## config.mk

```make
export PLATFORM = asap7
export DESIGN_NAME = bf_delay_ctrl
export DESIGN_NICKNAME = d
export VERILOG_FILES = /design/src/rtl/bf_delay_ctrl.sv
export SDC_FILE = /design/constraint.sdc
export NUM_CORES = 1
export LEC_CHECK = 0
export BUFFER_PORTS_ARGS = -buffer_cell BUFx2_ASAP7_75t_R
export CORE_MARGIN = 1
export CORE_UTILIZATION = 45
export CORNER = BC
export DETAILED_ROUTE_END_ITERATION = 8
export HOLD_SLACK_MARGIN = 8.0
export PLACE_DENSITY_LB_ADDON = 0.05
export SKIP_CTS_REPAIR_TIMING = 1
export SLEW_MARGIN = 0
export SYNTH_ARGS = -nofsm -noshare
export SYNTH_HDL_FRONTEND = slang
export SYNTH_SLANG_ARGS = --single-unit
```

## constraint.sdc

```tcl
# times in ps, capacitances in fF
create_clock -name clk -period 160 [get_ports clk]
set_clock_uncertainty 5 [all_clocks]
set_input_delay 32 -clock clk [delete_from_list [all_inputs] [get_ports clk]]
set_output_delay 32 -clock clk [all_outputs]
set_load 2 [all_outputs]
```

## src/rtl/bf_delay_ctrl.sv

```systemverilog
// Sequencer for one radix-2 SDF butterfly stage: FILL / BFLY / DRAIN over 2*DELAY_LENGTH blocks.
// Strobes are combinational from state and inputs; bf_en/bf_sel/out_valid/done lag fifo_read by 1 cycle.
// Backpressure: in_ready drops on fifo_full in FILL and on fifo_empty in BFLY; DRAIN never stalls.
module bf_delay_ctrl #(
  parameter int DELAY_LENGTH = 16,
  parameter int CNT_W        = $clog2(DELAY_LENGTH)
) (
  input  logic             clk,
  input  logic             rst,
  input  logic             start,
  input  logic             in_valid,
  output logic             in_ready,
  output logic             fifo_write,
  output logic             fifo_read,
  input  logic             fifo_full,
  input  logic             fifo_empty,
  output logic             bf_en,
  output logic             bf_sel,
  output logic             out_valid,
  output logic             busy,
  output logic             done,
  output logic             err,
  output logic [CNT_W-1:0] blk_cnt
);

  typedef enum logic [1:0] {
    IDLE  = 2'd0,
    FILL  = 2'd1,
    BFLY  = 2'd2,
    DRAIN = 2'd3
  } state_t;

  localparam logic [CNT_W-1:0] LAST = CNT_W'(DELAY_LENGTH - 1);

  state_t           state;
  state_t           state_nxt;
  logic [CNT_W-1:0] cnt_nxt;
  logic             err_set;
  logic             last_read;
  logic             at_last;

  assign at_last = (blk_cnt == LAST);

  // State and block counter register
  always_ff @(posedge clk) begin
    if (rst) begin
      state   <= IDLE;
      blk_cnt <= '0;
    end else begin
      state   <= state_nxt;
      blk_cnt <= cnt_nxt;
    end
  end

  // Next-state and counter: advance only on accepted blocks (FILL/BFLY) or reads (DRAIN)
  always_comb begin
    state_nxt = state;
    cnt_nxt   = blk_cnt;
    case (state)
      IDLE: begin
        if (start && fifo_empty) begin
          state_nxt = FILL;
          cnt_nxt   = '0;
        end
      end
      FILL: begin
        if (fifo_write) begin
          if (at_last) begin
            state_nxt = BFLY;
            cnt_nxt   = '0;
          end else begin
            cnt_nxt = blk_cnt + CNT_W'(1);
          end
        end
      end
      BFLY: begin
        if (fifo_read) begin
          if (at_last) begin
            state_nxt = DRAIN;
            cnt_nxt   = '0;
          end else begin
            cnt_nxt = blk_cnt + CNT_W'(1);
          end
        end
      end
      DRAIN: begin
        if (fifo_read && !at_last) begin
          cnt_nxt = blk_cnt + CNT_W'(1);
        end else begin
          // Either the final read or an underrun: both end the frame
          state_nxt = IDLE;
          cnt_nxt   = '0;
        end
      end
      default: begin
        state_nxt = IDLE;
        cnt_nxt   = '0;
      end
    endcase
  end

  // Combinational handshake, strobes and protocol-error detection
  always_comb begin
    in_ready   = 1'b0;
    fifo_write = 1'b0;
    fifo_read  = 1'b0;
    err_set    = 1'b0;
    case (state)
      FILL: begin
        in_ready   = !fifo_full;
        fifo_write = in_valid && !fifo_full;
        err_set    = in_valid && fifo_full;
      end
      BFLY: begin
        // Read and write together keep the delay line at DELAY_LENGTH entries
        in_ready   = !fifo_empty;
        fifo_write = in_valid && !fifo_empty;
        fifo_read  = in_valid && !fifo_empty;
        err_set    = in_valid && fifo_empty;
      end
      DRAIN: begin
        fifo_read = !fifo_empty;
        err_set   = fifo_empty;
      end
      default: begin
        in_ready = 1'b0;
      end
    endcase
  end

  assign busy      = (state != IDLE);
  assign last_read = (state == DRAIN) && fifo_read && at_last;

  // Output flags follow the delay-line read by one cycle to match its registered output
  always_ff @(posedge clk) begin
    if (rst) begin
      bf_en     <= 1'b0;
      bf_sel    <= 1'b0;
      out_valid <= 1'b0;
      done      <= 1'b0;
      err       <= 1'b0;
    end else begin
      bf_en     <= fifo_read;
      bf_sel    <= fifo_read && (state == DRAIN);
      out_valid <= fifo_read;
      done      <= last_read;
      err       <= err || err_set;
    end
  end

endmodule

```

==> out/metrics.yaml, run 1 <==
status:
  status: "finished, violations left"
  violations: "negative setup slack"
hold_path:
  hold_path.class: "in -> reg"
  hold_depth: 3
  hold_start: "rst"
  min_to: "state[1]"
global_route:
  grt_busiest_layer: "M2"
  track_usage: 0.0553
  use_m2: 0.123
  grtUsagem3: 0.0985
  grt_pass1_vias: 732
  grt-ovfl-total: 0
  grt_pass1_wl_um: 287
  grt_max_degree: 9
  m4_usage: 0.0196
synth:
  synth_area_per_cell_um2: 0.113
  ys_types: 23
  netlist.area_leader.share: 0.349
  syn-num-nets: 80
  ys_seq_elements: 10
  yosysTopAreaCell: "DFFHQNx1"
  synth_area_leaders: "DFFHQNx1 (35%), INVx1 (9.4%), AO21x1 (6.3%)"
  synth_warnings: 1
  syn_inst: 74
  ys_seq_area_frac: 0.349
  syn-cell-area_um2: 8.35
critical_path:
  rrSetupSlack_ps: -18
  startpoint_type: "register"
  worst_setup_path_end_kind: "output pin"
  reg2reg_depth: 7
  reg2reg_to: "blk_cnt[3]"
  required_ps: 123
  timing.rr.start: "state[1]"
  worstPathArrival_ps: 154
  worstPathMaxFanout: 4
  critPathKind: "reg -> out"
placement:
  io_buffers: 18
  dpl-instance-area_um2: 11.6
  hpwl_um: 135
  gp_congestion: 0.497
power:
  pwr-share-comb: 0.248
  seq_power_share: 0.427
  switchingPower_mw: 0.0638
  p_per_area_nw_per_um2: 18900
  internal_power_mw: 0.169
  ir_drop_v: 0.00493
  leakage_nw: 8.83
  swShare: 0.274
  pwr-share-clk: 0.325
sta:
  fin_setup_tns_ps: -138
  finalCritPeriodShare: 1.19
  fmax_mhz: 5230
  hold_viol_final: 0
  slew_headroom: 0.916
  slew_violations: 0
  worst_slack_ps: -31.0
  grt_setup_unrepaired: "yes"
  fin_crit_ps: 191
  report.final.setup_viol: 9
  tightestPinTransition_ps: 27.0
route:
  vias_per_cell: 5.47
  initialDrtViolationCount: 21
  drtAntennaViolNets: 0
  drtPass1Iterations: 3
  detail_route.wl_per_cell_um: 1.25
  routed_wirelength_um: 175
  drc_errors: 0
  num_vias: 766
clocking:
  clkSlewWorstSetupHoldPaths_ps: 15
  clockBufferDepth: 2
  cts_made_buffers: 3
  cts.sinks: 10
  insertion_delay_ps: 29
  root_buffer: "BUFx2"
  cts_tree: "done"
  htree_num_levels: 1
finish:
  final_cell_area_um2: 12.3
  n_antenna_cell: 0
  nets: 117
  mostFrequentLayoutCell: "BUFx2"
  syn_to_final_growth_pct: 47.7
  layout_common_cells: "BUFx2 (19), INVx1 (18), BUFx3 (16), DFFHQNx1 (9), AO21x1 (6)"
  drive_above_1_share: 0.518
floorplan:
  rows: 15
  initial_core_util: 0.484
  die_w_um: 6.31
  io_pins: 19
  dieArea_um2: 39.8
  core_um2: 17.3
  die_height_um: 6.31
flow_run:
  drv_cap: 0
## state kept, by name, indices dropped and copies added, names as in the netlist
register	count
bf_sel	1
blk_cnt	4
done	1
err	1
out_valid	1
state	2
## per-layer routing
metal,up-vias,part of all wire,routed length [um]
M1,320,-,-
M2,399,0.41,71
M3,35,0.47,82
M4,12,0.080,14
M5,0,0.034,6
M6,0,0,0
M7,-,0,0
## worst max-delay path, cell delays in order (launching register included)
cell and delay (ps):
DFFHQNx2 49, BUFx6f 18, AND3x1 12, AO21x1 17
AND2x2 14, BUFx3 13
## kinds of logic after synthesis
kind of cell	Yosys count	synth area share
simple gates	24	0.269
buf+inv	21	0.134
compound gates	19	0.248
flops	10	0.349
## final cells by class
class / count / area (um2)
multi-input cells: 43 / 4.40
fillers: 99 / 4.94
flip-flops and latches: 10 / 2.93
clock buffers: 4 / 0.335
repair buffers: 35 / 3.00
inverters: 18 / 0.787
well taps: 30 / 0.875
## cell usage after synthesis
master and number:
OR4x1 3, AND2x2 3, AND4x1 1, OA33x2 1
BUFx2 1, OAI21x1 2, AOI21x1 1, NAND2x1 1
NOR2x1 3, INVx1 18, BUFx4f 1, NAND2x2 1
AND3x1 3, DFFHQNx1 10, OA21x2 4, OR3x1 5
OR2x2 3, AO21x1 6, OA211x2 2, AND5x1 1
AO22x1 2, AO33x2 1, BUFx6f 1
## how the worst max path moves through the flow
stage,startpoint,end,slack (ps),depth (start not counted)
after floorplan,state[0],blk_cnt[3],-15,5
after global placement,state[1],blk_cnt[3],-11,6
after detailed placement,state[0],blk_cnt[2],-12,5
after CTS,state[0],fifo_write,-46,5
after global routing,state[0],fifo_write,-34,5
final,state[0],fifo_write,-31,5
## power groups by stage
| stage | logic (mW) | clock network (mW) | registers (mW) |
|---|---|---|---|
| after floorplan | 0.0324 | 0 | 0.103 |
| after global placement | 0.0504 | 0 | 0.103 |
| after detailed placement | 0.0506 | 0 | 0.103 |
| after CTS | 0.0510 | 0.0758 | 0.0998 |
| after global routing | 0.0600 | 0.0791 | 0.0992 |
| final | 0.0578 | 0.0756 | 0.0992 |
## stage by stage
stage	cells	power (mW)	util	worst slack (ps)	hold WS, ps
after floorplan	74	0.135	-	-15.2	21.7
final	140	0.233	0.714	-31.0	17.3
after detailed placement	134	0.154	0.670	-12.2	44.6
after global routing	140	0.238	0.714	-33.6	17.8
after global placement	134	0.153	0.670	-10.8	44.1
after CTS	138	0.227	0.689	-45.6	17.5
Power figures use the tool's default switching activity.
==> run 2: changes to the inputs <==
--- a/config.mk
+++ b/config.mk
@@ -5,9 +5,11 @@
 export SDC_FILE = /design/constraint.sdc
 export NUM_CORES = 1
 export LEC_CHECK = 0
+export ABC_AREA = 1
 export BUFFER_PORTS_ARGS = -buffer_cell BUFx2_ASAP7_75t_R
+export CORE_ASPECT_RATIO = 0.7
 export CORE_MARGIN = 1
-export CORE_UTILIZATION = 45
+export CORE_UTILIZATION = 46
 export CORNER = BC
 export DETAILED_ROUTE_END_ITERATION = 8
 export HOLD_SLACK_MARGIN = 8.0
==> run 2 against run 1 <==
  * The flow still finishes with violations (negative setup slack)
  * Maximum frequency up 1.7%
  * Clock power is 24% lower
  * Via count grew 9.1%
  * Critical path depth rose by 1
  * Cell count increased by 13%
  * Area after synthesis up 30%
  * Register-to-register slack better by 2 ps
  * Count of clock-buffer cells in the layout down 1
  * Die area grew 19%
  * Critical path type unchanged
  * Critical endpoint unchanged
  * Largest cell class unchanged
  * Largest power group is now combinational cells
  * Highest routed layer unchanged
==> out/metrics.yaml, run 2 <==
status:
  status: "finished, violations left"
  violations: "negative setup slack"
finish:
  syn_to_final_growth_pct: 47.8
  largest_register: "blk_cnt"
  layout_common_cells: "BUFx3 (20), BUFx2 (18), INVx1 (16), DFFHQNx1 (10), AOI21x1 (9)"
  drive_above_1_share: 0.592  # +0.0741
  n_antenna_cell: 0  # unchanged
  nets: 138  # +18%
  largest_reg_flops: 4  # unchanged
  largestRegisters: "blk_cnt (4), state (2)"
  finalNonFillerCells: 158  # +13%
  mostFrequentLayoutCell: "BUFx3"
critical_path:
  required_ps: 123  # about the same
  cp_num_buf_inv: 3  # +1
  worstPathMaxFanout: 4  # unchanged
  cp-startpoint: "state[1]"
  startpoint_type: "register"
  critPathKind: "reg -> out"
  path_cells: "BUFx6f -> INVx5 -> NOR2x2 -> AO22x2 -> AND2x2 -> BUFx3"
  slowest_stage: "DFFHQNx1"
  timing.rr.start: "state[1]"
  max_stage_delay_ps: 40  # -9 ps
  worstPathArrival_ps: 151  # -3 ps
  worst_setup_path_end_kind: "output pin"
  critical-path-top-delay-family: "flip-flops"
synth:
  synth_xor_area_frac: 0.0457  # +0.0457
  ys_seq_area_frac: 0.269  # -0.0802
  synth_area_leaders: "DFFHQNx1 (27%), AOI21x1 (9.7%), NAND2x1 (7.3%)"
  syn_inst: 88  # +19%
  synthSimpleGateAreaFrac: 0.343  # +0.0740
  synth_area_per_cell_um2: 0.123  # +9.2%
  synth_common_cells: "INVx1 (16), DFFHQNx1 (10), AOI21x1 (9), NAND2x1 (9)"
  synth_compound_area_frac: 0.207  # -0.0408
  synth_comb_area_leader: "simple AND/OR/NAND/NOR gates"
  synthAdderAreaFrac: 0  # unchanged
  ys_seq_elements: 10  # unchanged
  syn-num-nets: 94  # +18%
  synth_warnings: 1  # unchanged
  synth_ff_type: "DFFHQNx1"
  yosysTopAreaCell: "DFFHQNx1"
  netlist.area_leader.share: 0.269  # -0.0802
  yosysMostFrequentCell: "INVx1"
  ys_types: 25  # +8.7%
  synthArstFlopShare: 0  # unchanged
  syn-cell-area_um2: 10.8  # +30%
power:
  leakage_nw: 12.2  # +38%
  ir_drop_v: 0.0192  # +290%
  switchingPower_mw: 0.321  # +400%
  power_mw: 0.717  # +210%
  seq_power_share: 0.179  # -0.248
  p_per_area_nw_per_um2: 44700  # +140%
  internal_power_mw: 0.396  # +130%
  pwr-share-clk: 0.080  # -0.245
  swShare: 0.447  # +0.173
  pwr-share-comb: 0.741  # +0.493
clocking:
  cts_tree: "done"
  htree_num_levels: 1  # unchanged
  insertion_delay_ps: 30  # about the same
  clockBufferDepth: 2  # unchanged
  cts.sinks: 10  # unchanged
  root_buffer: "BUFx2"
  cts_made_buffers: 3  # unchanged
  clkSlewWorstSetupHoldPaths_ps: 16  # about the same
global_route:
  grt_max_degree: 9  # unchanged
  grt_pass1_wl_um: 300  # +4.5%
  grt-ovfl-total: 0  # unchanged
  track_usage: 0.0518  # -0.00349
  grt_pass1_vias: 737  # +0.68%
floorplan:
  die_height_um: 6.06  # -3.9%
  io_pins: 19  # unchanged
  core_um2: 21.8  # +26%
  initial_core_util: 0.497  # +0.0131
  die_w_um: 7.80  # +24%
  dieArea_um2: 47.3  # +19%
  rows: 14  # -1
sta:
  slew_headroom: 0.898  # -0.0180
  grt_setup_unrepaired: "yes"
  fin_crit_ps: 188  # -3.18 ps
  slew_violations: 0  # unchanged
  fin_setup_tns_ps: -176  # -37.5 ps
  report.final.setup_viol: 10  # +1
  tightestPinTransition_ps: 32.7  # +5.76 ps
  hold_viol_final: 0  # unchanged
  fmax_mhz: 5320  # +1.7%
  worst_hold_slack_ps: 12.2  # -5.11 ps
  finalCritPeriodShare: 1.17  # -0.0198
  worst_slack_ps: -27.9  # +3.18 ps
route:
  drtPass1Iterations: 2  # -1
  initialDrtViolationCount: 4  # -81%
  vias_per_cell: 5.29  # -3.3%
  drc_errors: 0  # unchanged
  drtAntennaViolNets: 0  # unchanged
  num_vias: 836  # +9.1%
  routed_wirelength_um: 201  # +15%
  detail_route.wl_per_cell_um: 1.27  # +1.8%
hold_path:
  hold_path.class: "in -> reg"
  hold_start: "rst"
placement:
  post-place-ws_ps: 0.464  # +12.6 ps
  gp_congestion: 0.491  # -1.2%
  io_buffers: 18  # unchanged
  hpwl_um: 155  # +15%
  dpl.cell_count: 143  # +6.7%
flow_run:
  drv_cap: 0  # unchanged
==> run 2: stage by stage <==
| stage | util | instance area, um2 |
|---|---|---|
| floorplan | - | 10.8 |
| global placement | 0.634 | 13.9 |
| detailed placement | 0.634 | 13.9 |
| CTS | 0.644 | 14.1 |
| global route | 0.734 | 16.0 |
| finish | 0.734 | 16.0 |
==> run 2: path summary, 6_finish.rpt <==
check | cells after the start | endpoint | slack [ps]
max | 6 | fifo_write | -28
min | 2 | state[1] | 12
max reg2reg | 10 | blk_cnt[3] | -16
min reg2reg | 2 | err | 43
==> run 2: logic make-up (layout without fill, tap and decap cells) <==
family	count (synthesis)	count (layout)
xor gates and xnor gates	3	3
DFF	10	10
and+or+nand+nor	31	31
buffers and inverters	24	66
AOI/OAI and AO/OA	20	20
==> run 2: power by group through the flow <==
stage | Clock [mW] | Combinational, mW | Sequential [mW]
global placement | 0 | 0.402 | 0.132
global route | 0.0603 | 0.548 | 0.129
CTS | 0.0570 | 0.403 | 0.128
finish | 0.0575 | 0.531 | 0.128
floorplan | 0 | 0.300 | 0.131
detailed placement | 0 | 0.402 | 0.132
==> run 2: cell type report <==
type / instances / area (um2)
fill: 103 / 5.80
timing repair buffer: 43 / 4.01
multi-input combinational: 54 / 7.04
inverter: 20 / 1.04
clock buffer: 3 / 0.219
sequential: 10 / 2.92
tap: 28 / 0.816
==> run 2: metal layers <==
layer | share of wire | GRT usage | up-vias | routed length (um)
M4 | 0.10 | 0.0333 | 12 | 20
M3 | 0.48 | 0.0962 | 37 | 97
M1 | - | - | 347 | -
M6 | 0 | 0 | 0 | 0
M5 | 0.035 | 0.0192 | 0 | 7
M2 | 0.38 | 0.106 | 440 | 77
M7 | 0 | 0 | - | 0
==> run 2: worst register-to-register path: cells and delay by family, from the launching register on <==
family | cells | stage delay [ps]
and+or+nand+nor | 5 | 53
DFF | 1 | 40
buffers and inverters | 4 | 60
AOI/OAI and AO/OA | 1 | 9
==> run 3: changes to the inputs <==
--- a/config.mk
+++ b/config.mk
@@ -13,7 +13,8 @@
 export CORNER = BC
 export DETAILED_ROUTE_END_ITERATION = 8
 export HOLD_SLACK_MARGIN = 8.0
-export PLACE_DENSITY_LB_ADDON = 0.05
+export PLACE_DENSITY = 0.73
+export SETUP_SLACK_MARGIN = 30.0
 export SKIP_CTS_REPAIR_TIMING = 1
 export SLEW_MARGIN = 0
 export SYNTH_ARGS = -nofsm -noshare
==> run 3 against run 2 <==
  * Cell count increased by 0.63%
  * Cell area shrank 1.2%
  * Clock power increased by 32%
  * Worst hold slack got worse by 0.80 ps
  * Wire length rose by 4.0%
  * Total power shrank 6.5%
  * Critical path type unchanged
  * Sequential share of layout area rose by 0.22 points
  * Sequential cell count stayed put
  * Critical endpoint unchanged
  * The flow still finishes with violations (negative setup slack)
==> out/metrics.yaml, run 3 (same netlist as run 2, synthesis figures left out) <==
status:
  status: "finished, violations left"
  violations: "negative setup slack"
floorplan:
  io_pins: 19  # unchanged
  initial_core_util: 0.497  # unchanged
  die_height_um: 6.06  # unchanged
  dieArea_um2: 47.3  # unchanged
  rows: 14  # unchanged
  die_w_um: 7.80  # unchanged
  core_um2: 21.8  # unchanged
power:
  switchingPower_mw: 0.295  # -8.1%
  p_per_area_nw_per_um2: 42300  # -5.4%
  seq_power_share: 0.193  # +0.014
  internal_power_mw: 0.376  # -5.1%
  power_mw: 0.671  # -6.5%
  leakage_nw: 12.1  # -0.23%
  swShare: 0.440  # -0.00789
  pwr-share-clk: 0.113  # +0.033
  ir_drop_v: 0.0166  # -14%
  pwr-share-comb: 0.694  # -0.047
finish:
  syn_to_final_growth_pct: 46.1
  largest_reg_flops: 4  # unchanged
  mostFrequentLayoutCell: "BUFx3"
  num-fill-cells: 104  # +0.97%
  largestRegisters: "blk_cnt (4), state (2)"
  post-route-util: 0.726  # -0.00868
  drive_above_1_share: 0.603  # +0.0107
  nets: 138  # unchanged
  largest_register: "blk_cnt"
  layout_common_cells: "BUFx3 (29), INVx1 (11), BUFx2 (11), DFFHQNx1 (10)"
  final_cell_area_um2: 15.8  # -1.2%
  n_antenna_cell: 0  # unchanged
global_route:
  grt_pass1_wl_um: 319  # +6.3%
  grt_pass1_vias: 763  # +3.5%
  grt-ovfl-total: 0  # unchanged
  track_usage: 0.0566  # +0.00480
  grt_max_degree: 9  # unchanged
sta:
  tightestPinTransition_ps: 33.8  # +1.05 ps
  slew_violations: 0  # unchanged
  slew_headroom: 0.894  # -0.00328
  worst_slack_ps: -28.6  # -0.788 ps
  finalCritPeriodShare: 1.18  # +0.00492
  report.final.setup_viol: 10  # unchanged
  grt_setup_unrepaired: "yes"
  hold_viol_final: 0  # unchanged
  fmax_mhz: 5300  # -0.42%
  fin_crit_ps: 189  # +0.788 ps
placement:
  io_buffers: 18  # unchanged
  hpwl_um: 153  # -0.78%
  dpl-instance-area_um2: 13.8  # -0.32%
  gp_congestion: 0.465  # -5.2%
route:
  wl_m2_um: 83  # +7.8%
  wl_m3_um: 98  # +1.0%
  drc_errors: 0  # unchanged
  routed_wirelength_um: 209  # +4.0%
  initialDrtViolationCount: 6  # +2
  vias_per_cell: 5.30  # about the same
  num_vias: 842  # +0.72%
  drtAntennaViolNets: 0  # unchanged
  dr_wl_m4_um: 19  # -5.0%
  detail_route.wl_per_cell_um: 1.31  # +3.3%
  drtPass1Iterations: 2  # unchanged
clocking:
  cts_tree: "done"
  clkSlewWorstSetupHoldPaths_ps: 16  # about the same
  root_buffer: "BUFx2"
  clockBufferDepth: 2  # unchanged
  cts_made_buffers: 3  # unchanged
  cts.sinks: 10  # unchanged
  htree_num_levels: 1  # unchanged
  insertion_delay_ps: 30  # about the same
critical_path:
  reg2reg_depth: 8  # -2
  worst_setup_path_end_kind: "output pin"
  required_ps: 123  # about the same
  startpoint_type: "register"
  worstPathMaxFanout: 3  # -1
  critPathKind: "reg -> out"
  worstPathArrival_ps: 152  # about the same
flow_run:
  drv_cap: 0  # unchanged
hold_path:
  hold_path.class: "in -> reg"
  hold_depth: 2  # unchanged
==> run 3: path summary, 6_finish.rpt <==
kind              startpoint    endpoint  slack (ps)
setup reg to reg    state[1]  blk_cnt[3]         -12
setup / recovery    state[1]  fifo_write         -29
hold / removal           rst    state[1]          11
hold reg to reg   blk_cnt[3]        done          48
==> run 3: layer usage <==
layer	GRT usage	part of all wire	vias to the layer above
M1	-	-	350
M2	0.112	0.40	436
M3	0.103	0.47	40
M4	0.0396	0.091	16
M5	0.0259	0.038	0
M6	0	0	0
M7	0	0	-
==> run 3: layout make-up <==
cell class                      instances  area, um2  share of cell area
Sequential cell                        10       2.92               0.184
Timing Repair Buffer                   43       3.99               0.252
Inverter                               20       1.12              0.0708
Multi-Input combinational cell         54       6.66               0.420
Clock buffer                            4      0.335              0.0212
Tap cell                               28      0.816              0.0515
==> run 3: worst max-delay path, stage by stage, from the launching register on <==
cell	delay, ps
DFFHQNx1	42
BUFx6f	17
INVx5	6
NOR2x2	8
AO22x2	20
AND2x2	15
BUFx3	13
==> run 3: through the flow <==
stage	worst slack [ps]	setup TNS (ps)	hold slack [ps]	std cells
floorplan	1.82	0	39.5	88
global placement	-4.18	-10.2	42.3	143
finish	-28.6	-118	11.4	159
CTS	-37.5	-94.3	11.5	147
detailed placement	-5.78	-14.1	43.1	143
global route	-33.7	-174	11.1	159
==> run 3: power groups by stage <==
| stage | clock network [mW] | registers [mW] | logic [mW] |
|---|---|---|---|
| CTS | 0.0769 | 0.128 | 0.396 |
| global route | 0.0821 | 0.130 | 0.482 |
| floorplan | 0 | 0.131 | 0.301 |
| global placement | 0 | 0.132 | 0.391 |
| finish | 0.0758 | 0.129 | 0.465 |
| detailed placement | 0 | 0.132 | 0.393 |
